--- src/rtl/tug_pkg.sv ---
// Shared types and constants for the tug-of-war game.
// Holds round FSM states, verdict encoding and default round timing.
package tug_pkg;

  typedef enum logic [2:0] {
    S_IDLE,
    S_ARM,
    S_RUN,
    S_SAMPLE,
    S_EXIT
  } state_e;

  // One-hot verdict, packed as {tie, right, left}
  typedef logic [2:0] res_t;

  localparam res_t RES_NONE  = 3'b000;
  localparam res_t RES_LEFT  = 3'b001;
  localparam res_t RES_RIGHT = 3'b010;
  localparam res_t RES_TIE   = 3'b100;

  localparam int ARM_CYCLES_DEF   = 100_000_000;
  localparam int ROUND_CYCLES_DEF = 250_000_000;

  function automatic res_t verdict(
    input logic tie,
    input logic right
  );
    if (tie)
      return RES_TIE;
    else if (right)
      return RES_RIGHT;
    else
      return RES_LEFT;
  endfunction

endpackage

--- src/rtl/round_timer.sv ---
// Non-wrapping down-counter used for the arm and round windows.
// expired flags a count of zero; load has priority over decrement.
module round_timer #(
  parameter int CNT_W = 28
) (
  input  logic             clk,
  input  logic             rst,
  input  logic             load,
  input  logic [CNT_W-1:0] load_val,
  input  logic             en,
  output logic             expired
);

  logic [CNT_W-1:0] cnt_q, cnt_d;

  always_comb begin
    cnt_d = cnt_q;
    if (load)
      cnt_d = load_val;
    else if (en && (cnt_q != '0))
      cnt_d = cnt_q - 1'b1;
  end

  always_ff @(posedge clk or negedge rst) begin
    if (!rst)
      cnt_q <= '0;
    else
      cnt_q <= cnt_d;
  end

  assign expired = (cnt_q == '0);

endmodule

--- src/rtl/speed_round_ctrl.sv ---
// Speed-round sequencer: arms, runs and closes a push-counter round,
// then reports a registered one-hot verdict to the game FSM.
module speed_round_ctrl
  import tug_pkg::*;
#(
  parameter int ARM_CYCLES   = ARM_CYCLES_DEF,
  parameter int ROUND_CYCLES = ROUND_CYCLES_DEF,
  parameter int CNT_W        = 28
) (
  input  logic clk,
  input  logic rst,
  input  logic start,
  input  logic abort,
  input  logic speed_tie,
  input  logic speed_right,
  output logic speedRound,
  output logic speedExit,
  output logic arming,
  output logic busy,
  output logic res_valid,
  output logic res_left,
  output logic res_right,
  output logic res_tie
);

  localparam logic [CNT_W-1:0] ARM_LD = CNT_W'(ARM_CYCLES - 1);
  localparam logic [CNT_W-1:0] RND_LD = CNT_W'(ROUND_CYCLES - 1);

  state_e state_q, state_d;
  res_t   res_q, res_d;
  logic   round_q, exit_q, arming_q, busy_q, valid_q;
  logic   tmr_load, tmr_en, tmr_exp;
  logic [CNT_W-1:0] tmr_val;

  round_timer #(
    .CNT_W(CNT_W)
  ) u_timer (
    .clk     (clk),
    .rst     (rst),
    .load    (tmr_load),
    .load_val(tmr_val),
    .en      (tmr_en),
    .expired (tmr_exp)
  );

  always_comb begin
    state_d  = state_q;
    res_d    = res_q;
    tmr_load = 1'b0;
    tmr_val  = '0;
    unique case (state_q)
      S_IDLE: begin
        if (start) begin
          state_d  = S_ARM;
          tmr_load = 1'b1;
          tmr_val  = ARM_LD;
          res_d    = RES_NONE;
        end
      end
      S_ARM: begin
        if (abort) begin
          state_d = S_EXIT;
        end else if (tmr_exp) begin
          state_d  = S_RUN;
          tmr_load = 1'b1;
          tmr_val  = RND_LD;
        end
      end
      S_RUN: begin
        if (abort)
          state_d = S_EXIT;
        else if (tmr_exp)
          state_d = S_SAMPLE;
      end
      S_SAMPLE: begin
        state_d = S_EXIT;
        res_d   = verdict(speed_tie, speed_right);
      end
      S_EXIT:  state_d = S_IDLE;
      default: state_d = S_IDLE;
    endcase
  end

  assign tmr_en = (state_q == S_ARM) || (state_q == S_RUN);

  // Outputs decode the next state so they are flops, not logic
  always_ff @(posedge clk or negedge rst) begin
    if (!rst) begin
      state_q  <= S_IDLE;
      res_q    <= RES_NONE;
      round_q  <= 1'b0;
      exit_q   <= 1'b0;
      arming_q <= 1'b0;
      busy_q   <= 1'b0;
      valid_q  <= 1'b0;
    end else begin
      state_q  <= state_d;
      res_q    <= res_d;
      round_q  <= (state_d == S_RUN);
      exit_q   <= (state_d == S_EXIT);
      arming_q <= (state_d == S_ARM);
      busy_q   <= (state_d != S_IDLE);
      valid_q  <= (state_q == S_SAMPLE);
    end
  end

  assign speedRound = round_q;
  assign speedExit  = exit_q;
  assign arming     = arming_q;
  assign busy       = busy_q;
  assign res_valid  = valid_q;
  assign res_left   = res_q[0];
  assign res_right  = res_q[1];
  assign res_tie    = res_q[2];

endmodule

--- config.mk ---
export PLATFORM = ihp-sg13g2
export DESIGN_NAME = speed_round_ctrl
export DESIGN_NICKNAME = d
export VERILOG_FILES = /design/src/rtl/tug_pkg.sv /design/src/rtl/round_timer.sv /design/src/rtl/speed_round_ctrl.sv
export SDC_FILE = /design/constraint.sdc
export NUM_CORES = 1
export LEC_CHECK = 0
export BUFFER_PORTS_ARGS = -buffer_cell sg13g2_buf_2
export CORE_UTILIZATION = 60
export DETAILED_ROUTE_END_ITERATION = 8
export PLACE_DENSITY = 0.78
export SYNTH_ARGS = -nofsm -noshare
export SYNTH_HDL_FRONTEND = slang
export SYNTH_HIERARCHICAL = 1
export SYNTH_SLANG_ARGS = --single-unit
--- constraint.sdc ---
create_clock -name clk -period 3.1 [get_ports clk]
set_input_delay 0.155 -clock clk [delete_from_list [all_inputs] [get_ports clk]]
set_output_delay 0.155 -clock clk [all_outputs]
set_load 0.01 [all_outputs]
==> flow_metrics.tcl, run 1 <==
set metrics [dict create \
    status "completed" \
    crit_path_top_delay_cell "nand4_1" \
    synthXorXnorAreaFrac_pct 2.84 \
    p_comb_share_pct 24.0 \
    tap-cell-count 0 \
    final-max-slew-violation-count 0 \
    fin_setup_tns_ns 0 \
    cts_buffers 9 \
    die_h_um 117 \
    cts_root_buf "buf_4" \
    maxSlewHeadroom_pct 85.9 \
    vias_per_cell 6.17 \
    design.core.area_um2 6520 \
    internal_power_mw 1.13 \
    clock_path_buffers 2 \
    yosys_warnings 4 \
    period_minus_slack_ns 2.52 \
    fmax_ghz 0.396 \
    ys.flop_type "dfrbpq_1" \
    fin_crit_sh_pct 81.4 \
    synth_compound_area_share_pct 14.2 \
    cts_setup_buffers 0 \
    fin_nets 309 \
    metal4WireLength_um 162 \
    portBuffers 13 \
    path_cells "or4_2 > nor4_2 > nand4_1 > inv_1 > nand2_2 > o21ai_1 > buf_2 > buf_1 > buf_1 > nand2_1 > o21ai_1" \
    hold_ws_ns 0.130 \
    synth_mux_area_share_pct 0.889 \
    power_switching_mw 0.399 \
    routedWlPerCell_um 19.8 \
    synth-seq-cells 38 \
    synth.cell_area_um2 4080 \
    critPathCapture "u_timer/cnt_q[17]" \
    htreeDepth 3 \
    dieArea_um2 13800 \
    num_rows 21 \
    n_fill_cell 342 \
    vdd_ir_drop_max_mv 2.50 \
    maxCapViolCount 0 \
    timing.rr.start "u_timer/cnt_q[15]" \
    drtIter0Drc 124 \
    synth-simple-area-share_pct 30.0 \
    hold_buffers 0 \
    synth.distinct_cells 34 \
    grt_pass1_wl_mm 10.4 \
    gp_congestion 0.488 \
    start_kind "register" \
    min_path_type "in -> reg" \
    antenna_cells 0 \
    powerDensity_nw_per_um2 352 \
    drtAntennaViolNets 0 \
    grt_setup_unrepaired "no" \
    grt.total_usage_pct 6.66 \
    setup_viol_count_final 0 \
    swShare_pct 26.1 \
    firstDrtPassIters 4 \
    crit_start "u_timer/cnt_q[15]" \
    final.setup_skew_ns 0.00491 \
    crit_buf_inv 4 \
    hpwlAfterDp_mm 4.66 \
    synth_comb_area_leader "simple AND/OR/NAND/NOR gates" \
    grt_overflow_total 0 \
    clock_latency_ns 0.23 \
    antenna_found_initial 0 \
    path_clk_slew_ns 0.04 \
    endpoint_kind "register" \
    tightest_slew_ns 0.354 \
    cp.required_ns 3.20 \
    wl_metal2_mm 3.19 \
    drive_gt1_share_pct 11.6 \
    num_vias 1870 \
    drv_fanout 0 \
    path_class "reg -> reg" \
    ios 14 \
    avgSynthCellArea_um2 15.2 \
    initial_core_util_pct 62.7 \
    worstReg2RegEnd "u_timer/cnt_q[17]" \
    clkPwrFrac_pct 14.2 \
    cts_tree "built" \
    wl_metal3_mm 2.65 \
    leakage_nw 152 \
    rrSetupSlack_ns 0.58 \
    hold_viol_final 0 \
    synthCells 269 \
    cts_resized 0 \
    drc 0 \
    critical_path_arrival_ns 2.62 \
    grt_max_degree 9 \
    crit_family "simple AND/OR/NAND/NOR gates" \
    cts.sinks 38 \
    drt_wl_total_mm 6.00 \
    yosysSeqAreaShare_pct 45.6 \
    worstSetupPathDepth 11 \
    p_seq_share_pct 61.8 \
    grt_pass1_vias 1876 \
    final_cell_mix "dfrbpq_1 (38), nand2_1 (27), a21oi_1 (22)" \
    power_mw 1.53 \
    final_common_cell "dfrbpq_1" \
    slowest_delay_ns 0.36 \
    path_max_fanout 8 \
    syn2layout_area_growth_pct 6.71 \
    reg2reg_depth 11 \
    die_x_um 117 \
]
==> logic make-up (layout without fill, tap and decap cells) <==
family          Yosys count  after routing
mux                       2              2
other cells               1              4
buf+inv                  32             63
flops                    38             38
xor+xnor                  8              8
compound gates           59             59
simple gates            129            129
==> tightest hold or removal path, cell delays in order <==
cell and delay, ns:
buf_2 0.06, nor3_1 0.04, a21o_1 0.07
==> Yosys cell counts (2+ instances only) <==
master | instances | share of area (%)
nor3_1 | 12 | 2.7
nor2b_1 | 11 | 2.4
or2_1 | 5 | 1.1
or4_1 | 2 | 0.71
nand2_1 | 27 | 4.8
a21o_1 | 7 | 2.2
nor4_1 | 9 | 2.4
buf_8 | 3 | 1.7
dfrbpq_1 | 38 | 46
a21oi_1 | 22 | 4.9
buf_1 | 7 | 1.2
mux2_1 | 2 | 0.89
a22oi_1 | 11 | 2.9
nand3b_1 | 3 | 0.93
or2_2 | 2 | 0.53
xnor2_1 | 8 | 2.8
nand3_1 | 14 | 3.1
buf_2 | 2 | 0.44
nand4_1 | 5 | 1.3
inv_1 | 19 | 2.5
o21ai_1 | 19 | 4.2
or4_2 | 3 | 1.2
nor4_2 | 3 | 1.6
nand2b_1 | 10 | 2.2
nor2_1 | 16 | 2.8
==> per-layer routing <==
metal | vias up | part of all wire, % | GRT usage, %
Metal5 | - | 0 | 0
Metal4 | 0 | 2.7 | 0
Metal3 | 38 | 44 | 10.1
Metal2 | 804 | 53 | 17.5
Metal1 | 1028 | - | -
==> registers in the layout, indices dropped and copies added, names as in the netlist <==
signal	flops
arming	1
speedRound	1
u_timer/cnt_q	28
speedExit	1
res_q	3
res_valid	1
state_q	2
busy	1
==> power by group through the flow <==
stage	logic (mW)	registers, mW	clock network, mW
after floorplan	0.301	0.935	0
after detailed placement	0.366	0.956	0
after global routing	0.418	0.965	0.248
after CTS	0.368	0.949	0.225
after global placement	0.361	0.954	0
final	0.368	0.947	0.217
==> layout make-up <==
type | count | area (µm²) | area share, %
tie | 4 | 29.0 | 0.666
timing repair buffer | 33 | 265 | 6.08
sequential | 38 | 1860 | 42.7
clock buffer | 9 | 131 | 3.00
multi-input combinational | 198 | 1960 | 44.9
clock inverter | 2 | 10.9 | 0.250
inverter | 19 | 103 | 2.37
==> per-stage QoR <==
| stage | cells | instance area, µm² | util, % | setup WS, ns |
|---|---|---|---|---|
| after CTS | 303 | 4360 | 66.9 | 0.596 |
| after detailed placement | 292 | 4210 | 64.7 | 0.611 |
| after global routing | 303 | 4360 | 66.9 | 0.335 |
| after global placement | 292 | 4210 | 64.7 | 0.761 |
| after floorplan | 272 | 4100 | - | 0.672 |
| final | 303 | 4360 | 66.9 | 0.576 |
==> worst min path at each step <==
stage	from	to	cells past startpoint
2_1_floorplan	rst	arming	0
3_3_place_gp	u_timer/cnt_q[21]	u_timer/cnt_q[21]	2
3_5_place_dp	u_timer/cnt_q[21]	u_timer/cnt_q[21]	2
4_1_cts	speed_right	res_q[0]	3
5_1_grt	speed_right	res_q[0]	3
6_report	speed_right	res_q[0]	3
Note: power is estimated with default switching activity, not from simulation.
==> inputs of run 2 (changes only) <==
Clock period 3.1 ns to 2.45 ns, I/O delays scaled along.
==> run 2 against run 1 <==
Die area unchanged. Design area is 0.62% higher. Fmax rose by 17%. Clock power up 25%. Sequential cell count unchanged. Non-clock buffer count up 3. Utilization increased by 0.42 points. Critical path type unchanged.
==> flow_metrics.tcl, run 2 (same netlist as run 1, synthesis figures left out) <==
set metrics [dict create \
    status "completed" \
    path_clk_slew_ns 0.04 \
    largest_reg_flops 28 \
    top_usage_layer "Metal2" \
    regMostFlops "u_timer/cnt_q" \
    tap-cell-count 0 \
    cts_buffers 9 \
    tightest_slew_ns 0.345 \
    firstDrtPassIters 4 \
    hold_buffers 0 \
    hold_viol_final 0 \
    powerDensity_nw_per_um2 444 \
    fin_setup_tns_ns 0 \
    antenna_cells 0 \
    fmax_ghz 0.462 \
    maxSlewHeadroom_pct 86.2 \
    grt_pass1_vias 1904 \
    endpoint_kind "register" \
    num_vias 1928 \
    clock_latency_ns 0.23 \
    cp.required_ns 2.54 \
    start_kind "register" \
    power_mw 1.95 \
    cts_resized 0 \
    ios 14 \
    routedWlPerCell_um 20.4 \
    vias_per_cell 6.30 \
    dieArea_um2 13800 \
    min_path_type "in -> reg" \
    num_rows 21 \
    maxCapViolCount 0 \
    metal4_usage_pct 0.0689 \
    fin_crit_sh_pct 88.3 \
    metal2_usage_pct 18.2 \
    cts_tree "built" \
    design_area_um2 4380 \
    setup_viol_count_final 0 \
    path_max_fanout 7 \
    vdd_ir_drop_max_mv 3.65 \
    grt.total_usage_pct 6.92 \
    syn2layout_area_growth_pct 7.38 \
    period_minus_slack_ns 2.16 \
    fin_nets 312 \
    placed_area_um2 4240 \
    portBuffers 13 \
    grt_setup_unrepaired "no" \
    cts_root_buf "buf_4" \
    design.core.area_um2 6520 \
    drtIter0Drc 137 \
    hpwlAfterDp_mm 4.77 \
    clock_path_buffers 2 \
    drtAntennaViolNets 0 \
    leakage_nw 152 \
    final.setup_skew_ns 0.00448 \
    gp_congestion 0.496 \
    critical_path_arrival_ns 2.25 \
    grt_overflow_total 0 \
    antenna_found_initial 0 \
    cts.sinks 38 \
    drc 0 \
    cts_setup_buffers 0 \
    rrSetupSlack_ns 0.29 \
    drt_wl_total_mm 6.23 \
    final-max-slew-violation-count 0 \
    path_class "reg -> reg" \
    initial_core_util_pct 62.7 \
    drv_fanout 0 \
    reg_top3 "u_timer/cnt_q: 28 flops, res_q: 3 flops, state_q: 2 flops" \
    die_x_um 117 \
    htreeDepth 3 \
    final_cell_mix "dfrbpq_1 (38), nand2_1 (27), a21oi_1 (22), buf_1 (22), inv_1 (21)" \
    final_common_cell "dfrbpq_1" \
    use_metal3_pct 10.5 \
    die_h_um 117 \
    grt_max_degree 9 \
    drive_gt1_share_pct 11.4 \
    grt_pass1_wl_mm 10.8 \
]
==> run 2: changes by cell type in the layout (fill, tap and decap cells not counted) <==
cell / before / now
buf_4: 9 / 10
buf_2: 14 / 13
buf_1: 19 / 22
==> run 2: final timing paths <==
path                                    from                end  cells after the start
max in group asynchronous                rst  u_timer/cnt_q[18]                      3
max                        u_timer/cnt_q[10]  u_timer/cnt_q[15]                     11
min in group asynchronous                rst   u_timer/cnt_q[1]                      1
min reg2reg                         res_q[1]           res_q[1]                      1
min                                    start               busy                      3
max reg2reg                u_timer/cnt_q[10]  u_timer/cnt_q[15]                     11
==> run 2: power by group <==
| group | internal (mW) | switching, mW | total, mW |
|---|---|---|---|
| Combinational | 0.210 | 0.262 | 0.473 |
| Clock | 0.137 | 0.135 | 0.272 |
| Sequential | 1.09 | 0.113 | 1.20 |
| Total | 1.44 | 0.510 | 1.95 |
==> run 2: metrics by stage <==
stage | hold slack [ns] | util [%] | setup slack, ns | std cells
after global placement | 0.298 | 65.1 | 0.440 | 295
after floorplan | 0.220 | - | 0.0219 | 272
final | 0.0941 | 67.3 | 0.288 | 306
after detailed placement | 0.303 | 65.1 | 0.337 | 295
after CTS | 0.0848 | 67.3 | 0.312 | 306
after global routing | 0.0785 | 67.3 | 0.0519 | 306
==> run 2: critical path, cell delays in order, from the launching register on <==
cell	delay, ns
dfrbpq_1	0.22
nor4_1	0.27
and3_1	0.24
nand4_1	0.16
inv_1	0.16
nand2_2	0.10
o21ai_1	0.27
buf_1	0.21
buf_1	0.13
buf_1	0.15
nand2_1	0.09
o21ai_1	0.05
==> run 2: metal layers <==
layer | wire length [µm] | share of wire, %
Metal2 | 3290 | 53
Metal3 | 2680 | 43
Metal4 | 252 | 4.0
Metal5 | 8 | 0.13
==> run 2: cell type report <==
type,count,area [µm²]
inverter,19,103
multi-input combinational,198,1960
fill,333,2130
sequential,38,1860
clock inverter,2,10.9
tie,4,29.0
clock buffer,9,131
timing repair buffer,36,292
==> inputs of run 3 (changes only) <==
Settings changed: BUFFER_PORTS_ARGS -buffer_cell sg13g2_buf_2 to default, CORE_UTILIZATION 60 to 62, DONT_BUFFER_PORTS from default to 1.
==> run 3 against run 2 <==
The run now ends with fanout limit unresolved. Sequential cell count did not move. Via count rose by 0.36%. Sequential power barely moved. Final cell count fell by 3.9%. Critical path depth did not move. Hold slack got worse by 0.073 ns. Total power fell by 0.49%. Sequential share of layout area rose by 0.70 points. Worst setup slack got worse by 0.075 ns. Die area fell by 2.3%.
==> flow_metrics.tcl, run 3 (same netlist as run 1, synthesis figures left out) <==
set metrics [dict create \
    metal4WireLength_um 285 \
    antenna_found_initial 0 \
    n_fill_cell 316 \
    routedWlPerCell_um 21.4 \
    cp.required_ns 2.55 \
    endpoint_kind "register" \
    path_class "reg -> reg" \
    worst_slack_ns 0.213 \
    hold_ws_ns 0.0208 \
    fin_setup_tns_ns 0 \
    cts_setup_buffers 0 \
    regMostFlops "u_timer/cnt_q" \
    drtAntennaViolNets 0 \
    cts_root_buf "buf_4" \
    die_h_um 116 \
    dp_slack_ns 0.267 \
    tap-cell-count 0 \
    initial_core_util_pct 63.8 \
    drt_wl_total_mm 6.30 \
    clock_path_buffers 2 \
    hpwlAfterDp_mm 4.50 \
    design.core.area_um2 6400 \
    hold_buffers 1 \
    dp.cells 278 \
    grt.total_usage_pct 6.69 \
    period_minus_slack_ns 2.24 \
    final_cell_mix "dfrbpq_1 (38), nand2_1 (27), a21oi_1 (22)" \
    cts_buffers 9 \
    status "finished, violations left" \
    grt_pass1_wl_mm 10.4 \
    fin_crit_sh_pct 91.3 \
    final_cells 294 \
    drtIter0Drc 106 \
    drive_gt1_share_pct 7.48 \
    ios 14 \
    htreeDepth 3 \
    violations "fanout limit" \
    portBuffers 0 \
    grt_overflow_total 0 \
    path_max_fanout 8 \
    grt_pass1_vias 1815 \
    drv_fanout 3 \
    cts_resized 0 \
    vdd_ir_drop_max_mv 4.19 \
    maxCapViolCount 0 \
    firstDrtPassIters 4 \
    largest_reg_flops 28 \
    setup_viol_count_final 0 \
    path_clk_slew_ns 0.04 \
    final-max-slew-violation-count 0 \
    grt_max_degree 39 \
    vias_per_cell 6.58 \
    fmax_ghz 0.447 \
    fin_nets 300 \
    postLayoutCoreUtil_pct 67.4 \
    leakage_nw 151 \
    clock_latency_ns 0.22 \
    final_common_cell "dfrbpq_1" \
    hold_viol_final 0 \
    maxSlewHeadroom_pct 84.6 \
    powerDensity_nw_per_um2 449 \
    gp_congestion 0.479 \
    wl_metal2_mm 3.30 \
    cts_tree "built" \
    num_vias 1935 \
    num_rows 21 \
    antenna_cells 0 \
    final.setup_skew_ns 0.00413 \
    dieArea_um2 13500 \
    drc 0 \
    die_x_um 116 \
    grt_setup_unrepaired "no" \
    tightest_slew_ns 0.386 \
    wl_metal3_mm 2.71 \
    min_path_type "in -> reg" \
    cts.sinks 38 \
    critical_path_arrival_ns 2.34 \
    start_kind "register" \
    syn2layout_area_growth_pct 5.64 \
    reg_top3 "u_timer/cnt_q: 28 flops, res_q: 3 flops, state_q: 2 flops" \
]
run 3: cell types whose count changed in the layout (fill, tap and decap cells not counted), sizes merged:
cell         change
dlygate4sd3      +5
buf             -17
run 3: stage by stage:
| step | area [µm²] | power [mW] |
|---|---|---|
| global placement | 4090 | 1.64 |
| CTS | 4250 | 1.93 |
| finish | 4310 | 1.94 |
| detailed placement | 4090 | 1.66 |
| floorplan | 4100 | 1.56 |
| global route | 4310 | 2.05 |
run 3: layout make-up:
| cell class | instances | area (µm²) | share of cell area [%] |
|---|---|---|---|
| Tie cell | 4 | 29.0 | 0.673 |
| Clock buffer | 9 | 131 | 3.03 |
| Sequential cell | 38 | 1860 | 43.2 |
| Inverter | 19 | 103 | 2.40 |
| Clock inverter | 2 | 10.9 | 0.252 |
| Timing Repair Buffer | 24 | 221 | 5.13 |
| Multi-Input combinational cell | 198 | 1960 | 45.4 |
run 3: final timing paths:
path                                    from                end  slack [ns]  depth (start not counted)
hold / removal                         abort          speedExit        0.02                          2
min in group asynchronous                rst           res_q[2]        0.36                          1
setup reg to reg           u_timer/cnt_q[10]  u_timer/cnt_q[20]        0.21                         11
hold reg to reg            u_timer/cnt_q[21]  u_timer/cnt_q[21]        0.31                          2
setup / recovery           u_timer/cnt_q[10]  u_timer/cnt_q[20]        0.21                         11
max in group asynchronous                rst  u_timer/cnt_q[24]        1.73                          1
run 3: where the power goes:
part | switching (mW) | internal (mW)
registers | 0.113 | 1.09
logic | 0.259 | 0.205
clock network | 0.133 | 0.137
run 3: layer usage:
metal	up-vias	part of all wire (%)	track usage (%)
Metal1	1011	-	-
Metal5	-	0	0
Metal4	0	4.5	0.316
Metal3	53	43	9.96
Metal2	871	52	17.5
run 3: worst max-delay path: stages, from the launching register on:
cell and delay (ns):
dfrbpq_1 0.22, nor4_1 0.26, and3_1 0.24, nand4_1 0.17, inv_1 0.16, nand2_2 0.09, o21ai_1 0.30, buf_1 0.21
buf_1 0.15, buf_1 0.14, or4_1 0.12, nand3_1 0.07
